File: src/rtl/mips_pkg.sv
// Shared types and constants for the MIPS register file slice.
// Latency: n/a (declarations only).
// Backpressure: n/a.
package mips_pkg;

    localparam int DEF_DATA_WIDTH = 32;
    localparam int DEF_ADDR_WIDTH = 5;

    typedef logic [DEF_ADDR_WIDTH-1:0] reg_idx_t;
    typedef logic [DEF_DATA_WIDTH-1:0] word_t;

    // Hard-wired zero register; never stored, never tracked as pending.
    localparam reg_idx_t REG_ZERO = '0;

endpackage

File: src/rtl/regfile_scoreboard.sv
// Pending-write scoreboard: one bit per register, raises stall on read-after-write hazards.
// Latency: stall is combinational; pending bits update on the rising clk edge.
// Backpressure: stall holds decode; nothing is marked pending while stall is high.
// Optional macro REGFILE_BYPASS_EN: a register written this cycle does not cause a stall.
module regfile_scoreboard
    import mips_pkg::*;
#(
    parameter int ADDR_WIDTH = DEF_ADDR_WIDTH
) (
    input  logic                  clk,
    input  logic                  rst_n,
    input  logic [ADDR_WIDTH-1:0] rs_addr,
    input  logic [ADDR_WIDTH-1:0] rt_addr,
    input  logic                  rt_used,
    input  logic                  issue_valid,
    input  logic [ADDR_WIDTH-1:0] issue_dest,
    input  logic                  wr_en,
    input  logic [ADDR_WIDTH-1:0] wr_addr,
    output logic                  stall
);

    localparam int NUM_REGS = 2 ** ADDR_WIDTH;
    localparam logic [ADDR_WIDTH-1:0] ZERO_IDX = ADDR_WIDTH'(REG_ZERO);

    logic [NUM_REGS-1:0] pending;
    logic [NUM_REGS-1:0] pending_nxt;
    logic                rs_byp;
    logic                rt_byp;
    logic                rs_hit;
    logic                rt_hit;

    // Hazard detection: a source hits when its producer has not yet written back.
    always_comb begin
        rs_byp = 1'b0;
        rt_byp = 1'b0;
`ifdef REGFILE_BYPASS_EN
        // The value arriving this cycle is forwarded, so that register is safe to read.
        rs_byp = wr_en && (wr_addr == rs_addr);
        rt_byp = wr_en && (wr_addr == rt_addr);
`endif
        rs_hit = (rs_addr != ZERO_IDX) && pending[rs_addr] && !rs_byp;
        rt_hit = (rt_addr != ZERO_IDX) && pending[rt_addr] && !rt_byp;
        stall  = issue_valid && (rs_hit || (rt_used && rt_hit));
    end

    // Next pending state: clear on write-back first, then set on issue so a newer producer wins.
    always_comb begin
        pending_nxt = pending;
        if (wr_en && (wr_addr != ZERO_IDX)) begin
            pending_nxt[wr_addr] = 1'b0;
        end
        if (issue_valid && !stall && (issue_dest != ZERO_IDX)) begin
            pending_nxt[issue_dest] = 1'b1;
        end
    end

    // Pending bit register; async reset clears all outstanding producers.
    always_ff @(posedge clk or negedge rst_n) begin
        if (!rst_n) begin
            pending <= '0;
        end else begin
            pending <= pending_nxt;
        end
    end

endmodule

File: src/rtl/mips_register_file.sv
// 32-entry MIPS register file: two combinational read ports, one clocked write port, hazard stall.
// Latency: reads zero-cycle; writes visible next cycle (same cycle with REGFILE_BYPASS_EN).
// Backpressure: stall tells decode to hold when a source register is still pending.
// Optional macro REGFILE_BYPASS_EN: write-through forwarding from the write port to the read ports.
module mips_register_file
    import mips_pkg::*;
#(
    parameter int DATA_WIDTH = DEF_DATA_WIDTH,
    parameter int ADDR_WIDTH = DEF_ADDR_WIDTH
) (
    input  logic                  clk,
    input  logic                  rst_n,
    input  logic [ADDR_WIDTH-1:0] rs_addr,
    input  logic [ADDR_WIDTH-1:0] rt_addr,
    output logic [DATA_WIDTH-1:0] rs_data,
    output logic [DATA_WIDTH-1:0] rt_data,
    input  logic                  rt_used,
    input  logic                  issue_valid,
    input  logic [ADDR_WIDTH-1:0] issue_dest,
    output logic                  stall,
    input  logic                  wr_en,
    input  logic [ADDR_WIDTH-1:0] wr_addr,
    input  logic [DATA_WIDTH-1:0] wr_data
);

    localparam int NUM_REGS = 2 ** ADDR_WIDTH;
    localparam logic [ADDR_WIDTH-1:0] ZERO_IDX = ADDR_WIDTH'(REG_ZERO);

    logic [DATA_WIDTH-1:0] regs [NUM_REGS];
    logic                  wr_live;

    assign wr_live = wr_en && (wr_addr != ZERO_IDX);

    // Storage update; index 0 is never written so it stays at its reset value of zero.
    always_ff @(posedge clk or negedge rst_n) begin
        if (!rst_n) begin
            for (int i = 0; i < NUM_REGS; i++) begin
                regs[i] <= '0;
            end
        end else if (wr_live) begin
            regs[wr_addr] <= wr_data;
        end
    end

    // Read muxing: register 0 reads as zero regardless of storage contents.
    always_comb begin
        rs_data = (rs_addr == ZERO_IDX) ? '0 : regs[rs_addr];
        rt_data = (rt_addr == ZERO_IDX) ? '0 : regs[rt_addr];
`ifdef REGFILE_BYPASS_EN
        // Forward the in-flight write so decode sees it in the same cycle.
        if (wr_live && (wr_addr == rs_addr)) begin
            rs_data = wr_data;
        end
        if (wr_live && (wr_addr == rt_addr)) begin
            rt_data = wr_data;
        end
`endif
    end

    regfile_scoreboard #(
        .ADDR_WIDTH (ADDR_WIDTH)
    ) u_scoreboard (
        .clk         (clk),
        .rst_n       (rst_n),
        .rs_addr     (rs_addr),
        .rt_addr     (rt_addr),
        .rt_used     (rt_used),
        .issue_valid (issue_valid),
        .issue_dest  (issue_dest),
        .wr_en       (wr_en),
        .wr_addr     (wr_addr),
        .stall       (stall)
    );

endmodule

File: config.mk
export PLATFORM = asap7
export DESIGN_NAME = mips_register_file
export DESIGN_NICKNAME = d
export VERILOG_FILES = /design/src/rtl/mips_pkg.sv /design/src/rtl/regfile_scoreboard.sv /design/src/rtl/mips_register_file.sv
export SDC_FILE = /design/constraint.sdc
export NUM_CORES = 2
export LEC_CHECK = 0
export ABC_AREA = 1
export BUFFER_PORTS_ARGS = -buffer_cell BUFx2_ASAP7_75t_R
export CORE_MARGIN = 1.5
export CORE_UTILIZATION = 25
export CORNER = BC
export CTS_BUF_LIST = BUFx4_ASAP7_75t_R BUFx8_ASAP7_75t_R
export DETAILED_ROUTE_END_ITERATION = 8
export SLEW_MARGIN = 20
export SYNTH_ARGS = -nofsm -noshare
export SYNTH_HDL_FRONTEND = slang
export SYNTH_SLANG_ARGS = --single-unit
File: constraint.sdc
# times in ps, capacitances in fF
create_clock -name clk -period 180 [get_ports clk]
set_input_delay 18 -clock clk [delete_from_list [all_inputs] [get_ports clk]]
set_output_delay 18 -clock clk [all_outputs]
set_load 1 [all_outputs]
* Word level (Yosys, flattened, before mapping) *
Index checks and enable logic that the tools add are counted.
W data, S select, Z words.

storage, ports and cells
  input port bits = 57
  output and inout port bits = 65
  logic and storage cells = 88
  register bits = 1056

operators by class
  bitwise gates (word level) = 6
  order comparisons = 10
  reductions and logical operators = 18
  muxes and demuxes = 21

operators by type and width
  cell                  count
  $bwmux W1024          1
  $bmux W32 S5          2
  $mux W32              9
  $demux W32 S5         1
  $and A32 B32 Y32      1
  $not A32 Y32          1
  $or A32 B32 Y32       1
  $lt A5 B6 Y1 const B  4
  $reduce_bool A5 Y1    4
  $ge A6 B6 Y1 const B  3
  $not A5 Y6            3
  $bmux W1 S5           2
  $demux W1 S5          2
  $ge A5 B1 Y1 const B  2
  $logic_and A1 B1 Y1   10
  $logic_not A5 Y1      2
  $lt A6 B1 Y1 const B  1
  $mux W1               4
  $logic_not A1 Y1      1
  $logic_or A1 B1 Y1    1

* Depth between registers and ports, before layout *
  depth after elaboration = 10
  mapped depth = 12
  mapped depth without buffers = 10

* Modules after synthesis *
A second synthesis with hierarchy kept.

unflattened totals
  cells, all modules = 8467
  area total of the unflattened synthesis = 1060.870 µm²

modules (own cells, without submodules)
  module              seq. area each (µm²)  cells each  times used  area an instance (µm²)
  mips_register_file  376.047               8136        1           1018.500
  regfile_scoreboard  11.751                331         1           42.369

* Worst setup path after synthesis *
No wires, ideal clock.

  path kind = input port to output port
  from = input rs_addr[2]
  to = output rs_data[18]
  data arrival time = 170.7 ps
  cell stages on the path = 9
  path slack = -8.7 ps
  required time = 162.0 ps
  buffers on the path = 3
  path through = BUFx3 > INVx1 > BUFx2 > BUFx2 > AO221x1 > INVx1 > AOI221x1 > OAI21x1 > NAND2x1

on the way
  cells in the longest elaborated chain, start to end = 5
  elaborated cells on any way between the ends = 6
  those cells by class = mux: 4; bitwise: 1; reduce/logical: 1

ends and longest elaborated chain
  item                                         line                      RTL
  start, declared                              mips_register_file.sv:13  input logic [ADDR_WIDTH-1:0] rs_addr,
  $not A5 Y6 (not written as such)             mips_register_file.sv:47  rs_data = (rs_addr == ZERO_IDX) ? '0 : regs[rs_addr];
  $bmux W32 S5                                 mips_register_file.sv:47
  $mux W32 (not written as such) (2 in a row)  mips_register_file.sv:47
  $mux W32 (*)                                 mips_register_file.sv:47
  end, declared                                mips_register_file.sv:15  output logic [DATA_WIDTH-1:0] rs_data,

Every way passes the cells marked *; elsewhere a longest branch is shown, timed or not. The select of a mux whose other input is x is not followed.

* Worst setup path after layout *
  from = register u_scoreboard.pending[6]
  to = output stall

on the way
  cells in the longest elaborated chain, start to end = 6
  elaborated cells on any way between the ends = 9
  those cells by class = mux: 4; reduce/logical: 5

ends and longest elaborated chain
  item                           line                      RTL
  start, declared                regfile_scoreboard.sv:25  logic [NUM_REGS-1:0] pending;
  start signal, assigned         regfile_scoreboard.sv:62  pending <= pending_nxt;
  $bmux W1 S5                    regfile_scoreboard.sv:42  rt_hit = (rt_addr != ZERO_IDX) && pending[rt_addr] && !rt_byp;
  $mux W1 (not written as such)  regfile_scoreboard.sv:42
  $logic_and A1 B1 Y1            regfile_scoreboard.sv:42
  $logic_and A1 B1 Y1            regfile_scoreboard.sv:43  stall = issue_valid && (rs_hit || (rt_used && rt_hit));
  $logic_or A1 B1 Y1 (*)         regfile_scoreboard.sv:43
  $logic_and A1 B1 Y1 (*)        regfile_scoreboard.sv:43
  end, declared                  mips_register_file.sv:20  output logic stall,

Marked as above.

==> results.tsv <==
stage	metric	value	unit
status	status	complete, but fails checks	
status	violations	setup timing	
place	dp.cells	9499	
worst_setup_path	slowest_delay	53	ps
clock_network	cts_max_level	3	
route	vias	81994	
grt	grt_max_degree	76	
worst_setup_path	crit_fanout	3	
grt	grt_pass1_wl	47200	um
worst_setup_path	r2r_cells	12	
sta	rsz0062_at_grt	true	
route	m4_wirelength	5970	um
pwr	p_leak	580	nW
logic_synthesis	synth_compound_area_share	34.3	%
grt	grt_pass1_vias	69089	
clock_network	numCtsBuffers	121	
pwr	p_per_area	23700	nW/um2
worst_setup_path	cp.arrival	262	ps
worst_setup_path	path_cells	NOR2x1 -> OAI21x1 -> NAND3x1 -> AOI21x1 -> NAND2x1 -> OAI21x1 -> BUFx3 -> AOI21x1 -> BUFx3	
sta	worst_pin_slew	149	ps
grt	gr-total-overflow	0	
sta	skew	4.23	ps
layout	diodes	0	
grt	track_usage	9.55	%
hold_path	min_to	regs[880]$_DFFE_PN0P_	
sta	whs	9.95	ps
worst_setup_path	worstReg2RegStart	u_scoreboard.pending[10]$_DFF_PN0_	
hold_path	hold_path.class	primary input to register	
route	antenna_left	0	
clock_network	path_clk_slew	13	ps
route	dr.pass1.iters	5	
clock_network	cts_buffer_depth	3	
layout	mostFrequentLayoutCells	1521 x AO21x1, 1023 x DFFASRHQNx1, 1023 x TIEHIx1	
worst_setup_path	cp-start-kind	register	
worst_setup_path	worstSetupPathType	register to primary output	
worst_setup_path	reg2reg_to	u_scoreboard.pending[28]$_DFF_PN0_	
pwr	ir_drop	11.0	mV
route	drt-initial-drc-count	2296	
clock_network	cts.sinks	1023	
sta	finalWorstSetupSlack	-100	ps
logic_synthesis	yosys.area.top_type	DFFASRHQNx1	
logic_synthesis	syn_area	935	um2
layout	stdcell_count	9986	
place	gp_congestion	0.616	
sta	drv_slew	0	
floorplan	dieArea	4120	um2
logic_synthesis	synth_area_per_cell	0.130	um2
logic_synthesis	synth_xor_area_share	0	%
worst_setup_path	cp_data_required_time	162	ps
route	vias_per_cell	8.21	
route	wl_m3	15700	um
sta	fin_crit_sh	156	%
clock_network	cts-root-buf	BUFx8	
hold_path	hp-start	wr_data[16]	
flow_run	drv_cap	0	
logic_synthesis	synthSimpleGateAreaFrac	14.3	%
floorplan	num_rows	226	
layout	syn_to_final_growth	21.8	%
logic_synthesis	yosysTopAreaCellShare	41.5	%
sta	fmax	3570	MHz
floorplan	start_util	25.1	%
layout	fillers	16499	
logic_synthesis	netlist_instances	7188	
logic_synthesis	synth_comb_area_leader	compound AO/OA/AOI/OAI gates	
route	drt_wl_total	34000	um
logic_synthesis	synth.distinct_cells	42	
worst_setup_path	crit_path_end_kind	primary output	
route	wl_per_cell	3.41	um
layout	final_net_count	9265	
logic_synthesis	yosys.area_share.adder	0	%
clock_network	insertion_delay	86	ps
route	route.detailed.drc	0	
clock_network	cts_tree	built	
logic_synthesis	synthTopCellsByArea	DFFASRHQNx1 41%, AO21x1 14%, NOR2x1 9.4%	
place	dp_hpwl	24700	um
sta	finalHoldViolations	0	
worst_setup_path	ff2ff_setup_slack	-35	ps
place	placed_cell_area	1080	um2
pwr	power.total	27.0	mW
floorplan	die_h	64.2	um
floorplan	core	3730	um2
floorplan	num_io_pins	122	
hold_path	worstHoldPathCells	6	
layout	drive_gt1_share	28.5	%
sta	maxSlewHeadroom	53.3	%
logic_synthesis	synth_seq_cells	1023	
route	wl_m2	11600	um
floorplan	die-width	64.2	um
sta	finalSetupViolations	96	
layout	final_common_cell	AO21x1	
layout	final_cell_area	1140	um2
worst_setup_path	crit_path_top_delay_cell	DFFASRHQNx1	
logic_synthesis	synth_warnings	1	
place	port_buffers	121	
logic_synthesis	ys_seq_area_share	41.5	%
sta	period_needed	280	ps
[metal layers]
| layer | global-route usage [%] | share of wire, % |
|---|---|---|
| M2 | 22.9 | 34 |
| M3 | 18.6 | 46 |
| M4 | 3.81 | 18 |
| M5 | 1.21 | 2.0 |
| M6 | 0.00598 | 0.038 |
| M7 | 0.0253 | 0.032 |
[cell type report]
cell class	count	area [um2]	area share [%]
tie cells	1023	44.7	3.93
repair buffers	1550	155	13.6
flip-flops and latches	1023	388	34.0
inverters	915	40.5	3.55
multi-input cells	4574	458	40.2
well taps	680	19.8	1.74
clock inverters	25	1.72	0.151
clock buffers	196	31.9	2.80
[kinds of logic after synthesis]
| group | after synthesis |
|---|---|
| compound gates | 3079 |
| buf+inv | 1590 |
| flops | 1023 |
| other cells | 1 |
| simple gates | 1495 |
[critical path, delay by kind of cell (launching register included)]
kind            cells  cell delay (ps)
flops               1               53
buf+inv             2               32
compound gates      4               46
simple gates        3               41
[synthesized netlist by cell type, drive strengths merged]
master and instances:
NAND2 364, TIEHI 1, OAI21 163, AND3 31, AND2 16, OAI22 2
DFFASRHQN 1023, NAND3 7, OR4 16, AO21 1521, AND4 10, INV 915
AOI221 97, OR5 31, AOI21 131, AO22 188, OR2 1, NOR2 1010
AND5 7, OR3 2, AO32 18, AO221 158, OA21 713, AOI22 8
OA22 10, OA211 63, BUF 675, AOI211 7
[stage by stage]
stage,worst slack [ps],util (%),setup TNS [ps]
6_report,-100,30.5,-6513
2_1_floorplan,-6.44,-,-212
5_1_grt,-113,30.5,-7635
4_1_cts,-112,30.5,-6880
3_3_place_gp,-86.2,29.0,-18514
3_5_place_dp,-86.3,29.0,-19912
[repair_timing]
action	in CTS	in global routing
cloned	2	0
pin swaps	125	33
hold buffers	215	0
resized for setup	95	2
hold endpoints to repair	1664	0
setup buffers	37	12
setup endpoints to repair	95	96
[registers in the layout (all words and copies together) (netlist names)]
| name | cells |
|---|---|
| u_scoreboard.pending | 31 |
| regs | 992 |
[power by group]
part           total, mW  switching [mW]  internal [mW]
registers           10.2            1.00           9.20
logic               8.87            4.48           4.39
clock network       7.91            3.36           4.55
total               27.0            8.85           18.1
[worst max-delay path by stage]
stage,start,to,slack [ps],cells after the start
floorplan,rt_addr[0],rt_data[22],-6,10
global placement,rt_addr[1],rt_data[9],-86,9
detailed placement,rt_addr[1],rt_data[17],-86,10
CTS,regs[293]$_DFFE_PN0P_,rt_data[5],-112,8
global route,regs[444]$_DFFE_PN0P_,rt_data[28],-113,8
finish,u_scoreboard.pending[6]$_DFF_PN0_,stall,-100,9
Note: power is estimated with default switching activity, not from simulation.
